`src/rtl/quant_mcu_scheduler.sv`:
```
// quant_mcu_scheduler
// Walks the blocks of one MCU in order: Y_PER_MCU luma blocks, then Cb, then Cr.
// Each 64-beat DCT block is forwarded from its source stream to the quantizer.
// The scheduler then waits until the quantizer has emitted the last beat of that
// block before it starts the next one. This keeps the table select (is_luma)
// stable for the entire time the block is inside the quantizer.
module quant_mcu_scheduler #(
  parameter int Y_PER_MCU = 4
) (
  input  logic        clk,
  input  logic        rst_n,
  input  logic        enable,
  input  logic [15:0] y_tdata,
  input  logic        y_tvalid,
  input  logic        y_tlast,
  input  logic        y_tuser,
  output logic        y_tready,
  input  logic [15:0] cb_tdata,
  input  logic        cb_tvalid,
  input  logic        cb_tlast,
  input  logic        cb_tuser,
  output logic        cb_tready,
  input  logic [15:0] cr_tdata,
  input  logic        cr_tvalid,
  input  logic        cr_tlast,
  input  logic        cr_tuser,
  output logic        cr_tready,
  output logic [15:0] m_axis_tdata,
  output logic        m_axis_tvalid,
  output logic        m_axis_tlast,
  output logic        m_axis_tuser,
  input  logic        m_axis_tready,
  output logic        is_luma,
  input  logic        q_tvalid,
  input  logic        q_tready,
  input  logic        q_tlast,
  output logic        busy,
  output logic [15:0] mcu_count,
  output logic        err_len
);

  typedef enum logic [1:0] {IDLE, STREAM, WAIT_Q} state_t;

  // Component index: 0..Y_PER_MCU-1 are luma, then Cb, then Cr
  localparam logic [2:0] CB_IDX = 3'(Y_PER_MCU);
  localparam logic [2:0] CR_IDX = 3'(Y_PER_MCU + 1);

  state_t      state;
  state_t      state_nxt;
  logic [2:0]  comp;
  logic [5:0]  beat;
  logic [15:0] src_tdata;
  logic        src_tvalid;
  logic        src_tlast;
  logic        src_tuser;
  logic        hs;
  logic        last_beat;
  logic        q_done;
  logic        first_beat_of_mcu;

  assign hs                = m_axis_tvalid & m_axis_tready;
  assign last_beat         = (beat == 6'd63);
  assign q_done            = q_tvalid & q_tready & q_tlast;
  assign first_beat_of_mcu = (comp == 3'd0) && (beat == 6'd0);
  assign busy              = (state != IDLE);

  // State register
  always_ff @(posedge clk or negedge rst_n) begin
    if (!rst_n) state <= IDLE;
    else        state <= state_nxt;
  end

  // Next-state logic; quantizer completions only matter while waiting on one
  always_comb begin
    state_nxt = state;
    case (state)
      IDLE:    if (enable) state_nxt = STREAM;
      STREAM:  if (hs && last_beat) state_nxt = WAIT_Q;
      WAIT_Q:  if (q_done) state_nxt = (comp == CR_IDX) ? IDLE : STREAM;
      default: state_nxt = IDLE;
    endcase
  end

  // Source mux and handshake routing; only the selected source sees tready while streaming
  always_comb begin
    src_tdata  = y_tdata;
    src_tvalid = y_tvalid;
    src_tlast  = y_tlast;
    src_tuser  = y_tuser;
    if (comp == CB_IDX) begin
      src_tdata  = cb_tdata;
      src_tvalid = cb_tvalid;
      src_tlast  = cb_tlast;
      src_tuser  = cb_tuser;
    end else if (comp == CR_IDX) begin
      src_tdata  = cr_tdata;
      src_tvalid = cr_tvalid;
      src_tlast  = cr_tlast;
      src_tuser  = cr_tuser;
    end
    y_tready      = 1'b0;
    cb_tready     = 1'b0;
    cr_tready     = 1'b0;
    m_axis_tdata  = src_tdata;
    m_axis_tvalid = 1'b0;
    m_axis_tlast  = last_beat;
    m_axis_tuser  = 1'b0;
    if (state == STREAM) begin
      m_axis_tvalid = src_tvalid;
      m_axis_tuser  = src_tuser & first_beat_of_mcu;
      if (comp < CB_IDX)       y_tready  = m_axis_tready;
      else if (comp == CB_IDX) cb_tready = m_axis_tready;
      else                     cr_tready = m_axis_tready;
    end
  end

  // Component, beat counter and table select; is_luma moves only when a block boundary is crossed
  always_ff @(posedge clk or negedge rst_n) begin
    if (!rst_n) begin
      comp    <= 3'd0;
      beat    <= 6'd0;
      is_luma <= 1'b1;
    end else begin
      if (state == IDLE && enable) begin
        comp    <= 3'd0;
        beat    <= 6'd0;
        is_luma <= 1'b1;
      end else if (state == WAIT_Q && q_done) begin
        beat <= 6'd0;
        if (comp == CR_IDX) begin
          comp    <= 3'd0;
          is_luma <= 1'b1;
        end else begin
          comp    <= comp + 3'd1;
          is_luma <= ((comp + 3'd1) < CB_IDX);
        end
      end else if (hs) begin
        beat <= beat + 6'd1;
      end
    end
  end

  // MCU counter: a frame-start marker on the first beat of an MCU wins over the end-of-MCU increment
  always_ff @(posedge clk or negedge rst_n) begin
    if (!rst_n) begin
      mcu_count <= 16'd0;
    end else if (hs && first_beat_of_mcu && src_tuser) begin
      mcu_count <= 16'd0;
    end else if (state == WAIT_Q && q_done && comp == CR_IDX) begin
      mcu_count <= mcu_count + 16'd1;
    end
  end

  // Sticky length error: source tlast disagrees with the scheduler's own beat count
  always_ff @(posedge clk or negedge rst_n) begin
    if (!rst_n)                         err_len <= 1'b0;
    else if (hs && (src_tlast != last_beat)) err_len <= 1'b1;
  end

endmodule

```
`config.mk`:
```
export PLATFORM = ihp-sg13g2
export DESIGN_NAME = quant_mcu_scheduler
export DESIGN_NICKNAME = d
export VERILOG_FILES = /design/src/rtl/quant_mcu_scheduler.sv
export SDC_FILE = /design/constraint.sdc
export NUM_CORES = 1
export LEC_CHECK = 0
export BUFFER_PORTS_ARGS = -buffer_cell sg13g2_buf_2
export CAP_MARGIN = 5
export CORE_MARGIN = 24
export CORE_UTILIZATION = 48
export DETAILED_ROUTE_END_ITERATION = 16
export GPL_TIMING_DRIVEN = 1
export PLACE_DENSITY = 0.81
export SETUP_SLACK_MARGIN = 0.2
export SLEW_MARGIN = 20
export SYNTH_ARGS = -nofsm -noshare
export SYNTH_HDL_FRONTEND = slang
export SYNTH_SLANG_ARGS = --single-unit
export TNS_END_PERCENT = 1
```
`constraint.sdc`:
```
create_clock -name clk -period 1.8 [get_ports clk]
set_clock_uncertainty 0.15 [all_clocks]
set_input_delay 0.27 -clock clk [delete_from_list [all_inputs] [get_ports clk]]
set_output_delay 0.27 -clock clk [all_outputs]
set_load 0.01 [all_outputs]
```
Word level (Yosys, flattened, before mapping)
Index checks and enable logic that the tools add are counted.
Storage, ports and cells
  bits in registers: 29
  output and inout bits: 41
Cells by class
  $add $sub $neg: 3
  magnitude comparators: 2
  equal/unequal tests: 9
  mux-type cells: 34
  bitwise gates (word level): 4
  reduce and logical (&&, ||, !) cells: 16
Operators by type and width (number)
  2-to-1 mux 16 bit: 4
  2-to-1 mux 1 bit: 20
  2-to-1 mux 6 bit: 3
  adder 16 x 1 -> 16 bit, second input constant: 1
  2-to-1 mux 3 bit: 3
  logical AND 1 bit: 8
  adder 6 x 1 -> 6 bit, second input constant: 1
  equality test 3 bit, second input constant: 2
  equality test 6 bit, second input constant: 1
  zero test 6 bit: 1
  < comparator 3 bit, second input constant: 2
  2-to-1 mux 2 bit: 3
  != test 2 bit, second input constant: 3
  one-hot mux 2 bit (3 select lines): 1
  nonzero test 2 bit: 3
  AND 1 bit: 4
  adder 3 x 1 -> 3 bit, second input constant: 1
  zero test 3 bit: 1
  AND reduction 3 bit: 1
  nonzero test 3 bit: 1
  equality test 2 x 1 -> 1 bit, second input constant: 1
  equality test 2 bit, second input constant: 1
  zero test 2 bit: 1
  != test 1 bit: 1

Logic depth before layout (Yosys ltp)
Gate-level depths: netlist of run 1.
  depth after elaboration: 8
  mapped depth: 7
  mapped depth without buffers: 5

Worst setup path after synthesis of run 1
OpenSTA, ideal clock, no wires.
  path kind: reg2out
  start point: reg comp[0]
  end point: out m_axis_tdata[10]
  arrival time: 0.964 ns
  required time: 1.380 ns
  path slack: 0.416 ns
  cell stages (with the launch flop): 7
  buffers on the path: 3
  path through: dfrbpq_1 -> buf_8 -> nor2_1 -> nand2_1 -> buf_1 -> buf_1 -> mux2_1
Between the ends
  longest elaborated chain between the ends: 3
RTL lines
  start, declared: line 50  | logic [2:0] comp;
  start signal, assigned: line 134  | comp <= comp + 3'd1;
  equality test 3 bit: line 95  | end else if (comp == CR_IDX) begin
  2-to-1 mux 16 bit: line 95
  2-to-1 mux 16 bit *: line 90  | if (comp == CB_IDX) begin
  end, declared: line 28  | output logic [15:0] m_axis_tdata,
Mark *: on every way between the ends. The rest lies on a longest branch, timed or not.

Worst setup path after layout of run 1
  start point: reg comp[1]
  end point: out m_axis_tdata[6]
The elaborated chain is that of the path after synthesis.

==> results of run 1 <==
## metal layers
| layer | part of all wire, % | wire (um) |
|---|---|---|
| Metal2 | 47 | 4130 |
| Metal3 | 52 | 4540 |
| Metal4 | 0.36 | 31 |
| Metal5 | 0 | 0 |
## kinds of logic (layout without fill, tap and decap cells)
family	Yosys count	count (layout)	share of synthesized area [%]
compound gates	13	13	3.89
mux	35	35	18.5
buf+inv	13	140	3.68
xor+xnor	22	22	9.26
flops	29	29	41.2
simple gates	90	90	23.5
## worst min-delay path by stage
stage	startpoint	slack [ns]	to	cells after the start
5_1_grt	enable	0.08	comp[1]	2
2_1_floorplan	is_luma	0.14	is_luma	2
3_5_place_dp	err_len	0.13	err_len	1
3_3_place_gp	err_len	0.13	err_len	1
6_report	enable	0.08	comp[1]	2
4_1_cts	enable	0.07	comp[2]	2
## power by group
| group | switching, W | total [W] | internal, W |
|---|---|---|---|
| Combinational | 0.000131 | 0.000277 | 0.000146 |
| Sequential | 0.0000369 | 0.000986 | 0.000949 |
| Clock | 0.000154 | 0.000341 | 0.000187 |
| Total | 0.000322 | 0.00160 | 0.00128 |
## registers in the layout, summed over array words and instances (netlist names)
signal     cells
err_len        1
state          2
comp           3
beat           6
mcu_count     16
is_luma        1
## final cells by class
| class | instances | area, um2 | area share, % |
|---|---|---|---|
| Clock buffer | 9 | 131 | 2.81 |
| Clock inverter | 3 | 16.3 | 0.352 |
| Inverter | 5 | 27.2 | 0.586 |
| Multi-Input combinational cell | 160 | 1930 | 41.7 |
| Sequential cell | 29 | 1420 | 30.6 |
| Timing Repair Buffer | 123 | 1110 | 24.0 |
## cell usage after synthesis, drive strengths merged
master | number | share of area, %
nor3 | 3 | 1.0
nor4 | 2 | 0.63
nand3b | 1 | 0.37
dfrbpq | 29 | 41
and3 | 1 | 0.37
or3 | 3 | 1.1
inv | 5 | 0.79
a221oi | 1 | 0.42
nand4 | 6 | 1.9
nand2 | 10 | 2.1
nor2b | 9 | 2.5
nand2b | 3 | 0.79
a21oi | 5 | 1.3
xor2 | 18 | 7.6
buf | 8 | 2.9
a21o | 2 | 0.74
a22oi | 2 | 0.63
and4 | 2 | 0.84
mux2 | 35 | 18
xnor2 | 4 | 1.7
and2 | 10 | 2.6
o21ai | 3 | 0.79
nor2 | 25 | 5.4
nand3 | 15 | 3.9
## worst max-delay path: stages, from the launching register on
cell and delay [ns]:
dfrbpq_1 0.24, nand3b_1 0.10, buf_4 0.10, buf_1 0.11, mux2_1 0.17, mux2_1 0.12, buf_2 0.09
## metrics by stage
step | area (um2) | power, W | instances | hold slack [ns] | utilization, %
detailed placement | 4400 | 0.00127 | 313 | 0.129 | 65.6
finish | 4640 | 0.00160 | 329 | 0.0826 | 69.2
CTS | 4560 | 0.00161 | 326 | 0.0741 | 67.9
global route | 4640 | 0.00168 | 329 | 0.0796 | 69.2
floorplan | 3450 | 0.00113 | 202 | 0.136 | -
global placement | 4400 | 0.00126 | 313 | 0.125 | 65.6
## what timing repair did
action | CTS | global route
pin swaps | 1 | 3
setup buffers | 1 | 3
gates resized for setup | 2 | 11
endpoints found under the setup margin | 12 | 34
==> flow_summary.json, run 1 <==
{
  "status": "complete, no violations",
  "num_vias": 1759,
  "grt_max_degree": 9,
  "fanout_violations": 0,
  "layout_commonest_cell": "buf_2",
  "worstPathArrival_ns": 1.15,
  "hold_viol_final": 0,
  "ff2ff_path_depth": 9,
  "io_pins": 105,
  "ant_nets": 0,
  "worstPathRequired_ns": 1.38,
  "leakagePower_nw": 159,
  "final_nets": 392,
  "use_metal2_pct": 15.1,
  "nFillCells": 330,
  "slew_headroom_pct": 89.5,
  "dieWidth_um": 133,
  "busiest_layer": "Metal2",
  "drt_iter0_drc": 103,
  "grt_util_all_layers_pct": 6.59,
  "drv_cap": 0,
  "grt_pass1_wl_mm": 12.7,
  "metal3_usage_pct": 11.6,
  "synth.distinct_cells": 31,
  "die_area_um2": 17600,
  "finalSetupViolCount": 0,
  "grt_pass1_vias": 1789,
  "start_util_pct": 51.4,
  "clk_pin_slew_ns": 0.04,
  "syn_inst": 202,
  "cts_made_buffers": 9,
  "rsz0062_at_grt": "true",
  "rr_endpoint": "mcu_count[15]",
  "die_y_um": 133,
  "tritoncts": "done",
  "post-place-ws_ns": 0.207,
  "syn_avg_cell_area_um2": 17.1,
  "syn_to_final_growth_pct": 34.6,
  "worst_pin_slew_ns": 0.263,
  "wl_per_cell_um": 26.5,
  "antenna_cells": 0,
  "grtUsagemetal4_pct": 0,
  "crit_end": "m_axis_tdata[6]",
  "drive_above_1_share_pct": 38.9,
  "via_per_inst": 5.35,
  "max_freq_mhz": 638,
  "wl_mm": 8.71,
  "gp_congestion": 0.638,
  "startpoint": "comp[1]",
  "fin_setup_tns_ns": 0,
  "synth_area_um2": 3450,
  "cts_buffer_depth": 2,
  "dr.pass1.iters": 4,
  "setup_ws_ns": 0.233,
  "hold_buffers": 0,
  "yosysSeqAreaShare_pct": 41.2,
  "cts_root_buf": "buf_4",
  "grt_remaining_overflow": 0,
  "htreeDepth": 3,
  "antenna_found_initial": 0,
  "regToRegStartpoint": "comp[2]",
  "slew_viol_final": 0,
  "final_cell_mix": "buf_2 (108), mux2_1 (34), dfrbpq_1 (29)",
  "taps": 0,
  "min_period_over_period_pct": 87.0,
  "core-area_um2": 6710,
  "critPathKind": "reg2out",
  "drc_errors": 0,
  "end_kind": "output pin",
  "yosysWarningCount": 1,
  "syn_nets": 266,
  "rrSetupSlack_ns": 0.27,
  "hpwlAfterDp_mm": 7.41,
  "min_period_ns": 1.57,
  "clock_sinks": 29,
  "power_density_nw_per_um2": 346,
  "cp_max_fo": 6,
  "cp-start-kind": "register",
  "ir_worst_vdd_mv": 5.86,
  "hp-class": "in2reg",
  "clk_latency_ns": 0.22,
  "portBuffers": 102,
  "ys_seq_elements": 29,
  "rows": 21
}
(Power assumes the default switching activity.)
==> inputs of run 2 (changes only) <==
--- a/config.mk
+++ b/config.mk
@@ -8,10 +8,10 @@
 export BUFFER_PORTS_ARGS = -buffer_cell sg13g2_buf_2
 export CAP_MARGIN = 5
 export CORE_MARGIN = 24
-export CORE_UTILIZATION = 48
+export CORE_UTILIZATION = 51
 export DETAILED_ROUTE_END_ITERATION = 16
 export GPL_TIMING_DRIVEN = 1
-export PLACE_DENSITY = 0.81
+export PLACE_DENSITY = 0.85
 export SETUP_SLACK_MARGIN = 0.2
 export SLEW_MARGIN = 20
 export SYNTH_ARGS = -nofsm -noshare
==> constraint.sdc (replaced) <==
create_clock -name clk -period 2 [get_ports clk]
set_clock_uncertainty 0.15 [all_clocks]
set_input_delay 0.3 -clock clk [delete_from_list [all_inputs] [get_ports clk]]
set_output_delay 0.3 -clock clk [all_outputs]
set_load 0.01 [all_outputs]
==> run 2 against run 1 <==
Total power decreased by 10%. Clock-buffer cell count unchanged. Utilization increased by 0.44 points. Global-route usage up 0.31 points. Largest power group unchanged. Highest routed layer unchanged.
==> flow_summary.json, run 2 (synthesis results as in run 1) <==
{
  "antenna_cells": 0,
  "hp-class": "in2reg",
  "worstPathArrival_ns": 1.25,
  "min_period_ns": 1.70,
  "wl_mm": 8.58,
  "via_per_inst": 5.59,
  "grt_util_all_layers_pct": 6.90,
  "grt_max_degree": 9,
  "drt_iter0_drc": 104,
  "whs_path_depth": 2,
  "grt_remaining_overflow": 0,
  "antenna_found_initial": 0,
  "grt_pass1_wl_mm": 13.1,
  "drv_cap": 0,
  "gp_congestion": 0.626,
  "tritoncts": "done",
  "holdPathEnd": "comp[1]",
  "rrSetupSlack_ns": 0.47,
  "clock_sinks": 29,
  "min_period_over_period_pct": 85.1,
  "regToRegStartpoint": "state[1]",
  "status": "complete, no violations",
  "drive_above_1_share_pct": 35.5,
  "slowest_stage": "dfrbpq_1",
  "hold_viol_final": 0,
  "critPathBufInv": 2,
  "dieWidth_um": 130,
  "core-area_um2": 6520,
  "cts_root_buf": "buf_4",
  "timing.hold.ws_ns": 0.115,
  "fanout_violations": 0,
  "cp-start-kind": "register",
  "finalSetupViolCount": 0,
  "cp_max_fo": 8,
  "cp.depth": 5,
  "ff2ff_path_depth": 5,
  "critPathMaxStageDelay_ns": 0.27,
  "layout_commonest_cell": "buf_2",
  "cts_made_buffers": 9,
  "path_cells": "nand3b_1 > buf_1 > mux2_1 > mux2_1 > buf_2",
  "hpwlAfterDp_mm": 7.27,
  "ant_nets": 0,
  "top_register": "mcu_count",
  "power_density_nw_per_um2": 317,
  "rsz0062_at_grt": "false",
  "max_freq_mhz": 588,
  "rr_endpoint": "mcu_count[15]",
  "clk_pin_slew_ns": 0.04,
  "wl_metal2_mm": 3.82,
  "critPathKind": "reg2out",
  "cp_common_cell": "mux2_1",
  "taps": 0,
  "final_cell_mix": "buf_2 (102), mux2_1 (34), dfrbpq_1 (29)",
  "wl_per_cell_um": 26.5,
  "top_regs": "mcu_count x16, beat x6, comp x3",
  "cts_buffer_depth": 2,
  "portBuffers": 102,
  "syn_to_final_growth_pct": 31.6,
  "metal4_length_um": 131,
  "ir_worst_vdd_mv": 3.08,
  "slew_headroom_pct": 88.3,
  "end_kind": "output pin",
  "grt_pass1_vias": 1914,
  "slew_viol_final": 0,
  "worst_pin_slew_ns": 0.292,
  "fin_setup_tns_ns": 0,
  "crit_family": "buffers and inverters",
  "rows": 21,
  "final_nets": 387,
  "io_pins": 105,
  "hold_path.startpoint": "enable",
  "cts_resized": 0,
  "wl_metal3_mm": 4.63,
  "dr.pass1.iters": 4,
  "die_y_um": 130,
  "htreeDepth": 3,
  "clk_latency_ns": 0.21,
  "num_vias": 1810,
  "start_util_pct": 52.9,
  "leakagePower_nw": 155,
  "drc_errors": 0,
  "die_area_um2": 17000,
  "largest_reg_flops": 16,
  "worstPathRequired_ns": 1.55
}
-- run 2: cell count changes in the layout (fill, tap and decap cells not counted), sizes merged --
cell and delta:
buf -5
-- run 2: final cells by class --
class                   instances  area (um2)
clock inverters                 3        16.3
repair buffers                118        1040
inverters                       5        27.2
clock buffers                   9         131
multi-input cells             160        1900
fillers                       308        1980
flip-flops and latches         29        1420
-- run 2: what timing repair did --
action,4_1_cts,5_1_grt
hold buffers,0,0
endpoints found under the setup margin,16,0
setup buffers,1,0
-- run 2: through the flow --
stage	std cells	total power [W]	area, um2	util [%]	worst slack [ns]
after floorplan	202	0.00102	3450	-	0.586
after CTS	324	0.00144	4540	69.6	0.261
after global routing	324	0.00150	4540	69.6	0.204
after detailed placement	311	0.00114	4380	67.3	0.358
final	324	0.00144	4540	69.6	0.299
after global placement	311	0.00113	4380	67.3	0.401
-- run 2: how the worst max path moves through the flow --
stage	to	start
floorplan	m_axis_tdata[10]	comp[0]
global placement	mcu_count[15]	q_tlast
detailed placement	mcu_count[15]	q_tlast
CTS	m_axis_tdata[4]	comp[0]
global route	m_axis_tdata[4]	comp[0]
finish	m_axis_tdata[4]	comp[0]
-- run 2: layer usage --
| metal | track usage [%] | part of all wire [%] | up-vias |
|---|---|---|---|
| Metal4 | 0 | 1.5 | 0 |
| Metal2 | 15.2 | 44 | 815 |
| Metal3 | 12.6 | 54 | 29 |
| Metal1 | - | - | 966 |
| Metal5 | 0 | 0 | - |
-- run 2: report_power, final --
part | switching (W) | internal [W] | total, W
registers | 0.0000342 | 0.000854 | 0.000888
logic | 0.000113 | 0.000127 | 0.000241
clock network | 0.000141 | 0.000169 | 0.000310
==> inputs of run 3 (changes only) <==
--- a/config.mk
+++ b/config.mk
@@ -8,13 +8,12 @@
 export BUFFER_PORTS_ARGS = -buffer_cell sg13g2_buf_2
 export CAP_MARGIN = 5
 export CORE_MARGIN = 24
-export CORE_UTILIZATION = 51
+export CORE_UTILIZATION = 52
 export DETAILED_ROUTE_END_ITERATION = 16
 export GPL_TIMING_DRIVEN = 1
-export PLACE_DENSITY = 0.85
+export PLACE_DENSITY = 0.87
 export SETUP_SLACK_MARGIN = 0.2
 export SLEW_MARGIN = 20
 export SYNTH_ARGS = -nofsm -noshare
 export SYNTH_HDL_FRONTEND = slang
 export SYNTH_SLANG_ARGS = --single-unit
-export TNS_END_PERCENT = 1
==> run 3 against run 2 <==
Combinational power about the same. Design area increased by 0.96%. Sequential cell count stayed put. Non-clock buffer count is 4 higher. Worst setup slack gained 0.014 ns.
==> flow_summary.json, run 3 (synthesis results as in run 1) <==
{
  "largest_reg_flops": 16,
  "max_freq_mhz": 593,
  "cp_max_fo": 8,
  "fin_setup_tns_ns": 0,
  "finalSetupViolCount": 0,
  "leakagePower_nw": 131,
  "cts_buffer_depth": 2,
  "wl_mm": 8.65,
  "metal4_length_um": 157,
  "wl_metal3_mm": 4.62,
  "power_density_nw_per_um2": 313,
  "fanout_violations": 0,
  "grt_pass1_vias": 1885,
  "clock_sinks": 29,
  "setup_ws_ns": 0.313,
  "rsz0062_at_grt": "false",
  "syn_to_final_growth_pct": 32.8,
  "metal3_usage_pct": 12.8,
  "critPathKind": "reg2out",
  "num_vias": 1810,
  "end_kind": "output pin",
  "top_regs": "mcu_count x16, beat x6, comp x3",
  "die_y_um": 129,
  "core-area_um2": 6130,
  "die_area_um2": 16800,
  "clk_latency_ns": 0.21,
  "use_metal2_pct": 15.3,
  "io_pins": 105,
  "worstPathArrival_ns": 1.24,
  "gp_congestion": 0.614,
  "post-place-ws_ns": 0.360,
  "antenna_cells": 0,
  "taps": 0,
  "top_register": "mcu_count",
  "grt_util_all_layers_pct": 6.96,
  "start_util_pct": 56.2,
  "ir_worst_vdd_mv": 5.18,
  "via_per_inst": 5.52,
  "cts_root_buf": "buf_4",
  "finalPower_w": 0.00144,
  "final_cell_mix": "buf_2 (104), mux2_1 (34), dfrbpq_1 (29)",
  "min_period_over_period_pct": 84.4,
  "ant_nets": 0,
  "final_nets": 391,
  "drv_cap": 0,
  "grt_pass1_wl_mm": 12.6,
  "min_period_ns": 1.69,
  "busiest_layer": "Metal2",
  "hpwlAfterDp_mm": 7.42,
  "worst_pin_slew_ns": 0.282,
  "layout_commonest_cell": "buf_2",
  "dieWidth_um": 129,
  "grt_remaining_overflow": 0,
  "slew_viol_final": 0,
  "status": "complete, no violations",
  "hp-class": "in2reg",
  "cp-start-kind": "register",
  "rows": 20,
  "tritoncts": "done",
  "slew_headroom_pct": 88.8,
  "worstPathRequired_ns": 1.55,
  "drive_above_1_share_pct": 36.3,
  "drt_iter0_drc": 90,
  "antenna_found_initial": 0,
  "cts_made_buffers": 9,
  "hold_viol_final": 0,
  "grt_max_degree": 9,
  "wl_metal2_mm": 3.87,
  "wl_per_cell_um": 26.4,
  "drc_errors": 0,
  "clk_pin_slew_ns": 0.03,
  "grtUsagemetal4_pct": 0,
  "dr.pass1.iters": 4,
  "portBuffers": 102,
  "htreeDepth": 3
}
-- run 3: cell types whose count changed in the layout (fill, tap and decap cells not counted) --
cell / delta
nand2_1: -1
buf_2: +2
buf_1: +1
nand2_2: +1
buf_4: +1
-- run 3: per-stage QoR --
stage / hold WS, ns / utilization (%) / std cells / instance area [um2]
floorplan: 0.136 / - / 202 / 3450
global placement: 0.123 / 71.5 / 311 / 4390
detailed placement: 0.127 / 71.5 / 311 / 4390
CTS: 0.112 / 74.6 / 328 / 4580
global route: 0.122 / 74.7 / 328 / 4580
finish: 0.127 / 74.7 / 328 / 4580
-- run 3: metal layers --
| layer | up-vias | share of wire (%) |
|---|---|---|
| Metal5 | - | 0.023 |
| Metal4 | 2 | 1.8 |
| Metal3 | 34 | 53 |
| Metal2 | 801 | 45 |
| Metal1 | 973 | - |
-- run 3: area by class of cell --
class | instances | area (um2)
fillers | 263 | 1550
flip-flops and latches | 29 | 1420
inverters | 5 | 27.2
clock inverters | 3 | 16.3
clock buffers | 9 | 131
multi-input cells | 160 | 1910
repair buffers | 122 | 1080
-- run 3: what timing repair did --
action                                  in CTS  in global routing
hold endpoints to repair                     0                  0
hold buffers                                 0                  0
gates resized for setup                      0                  1
setup buffers                                5                  0
endpoints found under the setup margin      14                  4
-- run 3: path summary, 6_finish.rpt --
path	start	endpoint	slack, ns	cells past startpoint
max	comp[2]	m_axis_tvalid	0.31	5
min	enable	comp[1]	0.13	2
max reg2reg	comp[2]	mcu_count[4]	0.34	7
min reg2reg	err_len	err_len	0.13	1
max in group asynchronous	rst_n	mcu_count[2]	1.23	2
min in group asynchronous	rst_n	mcu_count[13]	0.17	1
-- run 3: report_power, final --
| group | switching, W | internal [W] | total, W |
|---|---|---|---|
| clock | 0.000136 | 0.000169 | 0.000305 |
| combinational | 0.000113 | 0.000127 | 0.000240 |
| sequential | 0.0000355 | 0.000854 | 0.000890 |
-- run 3: critical path: stages (launching register included) --
cell      delay (ns)
dfrbpq_1        0.20
buf_1           0.16
nor2b_1         0.23
mux2_2          0.26
and2_1          0.09
buf_2           0.08
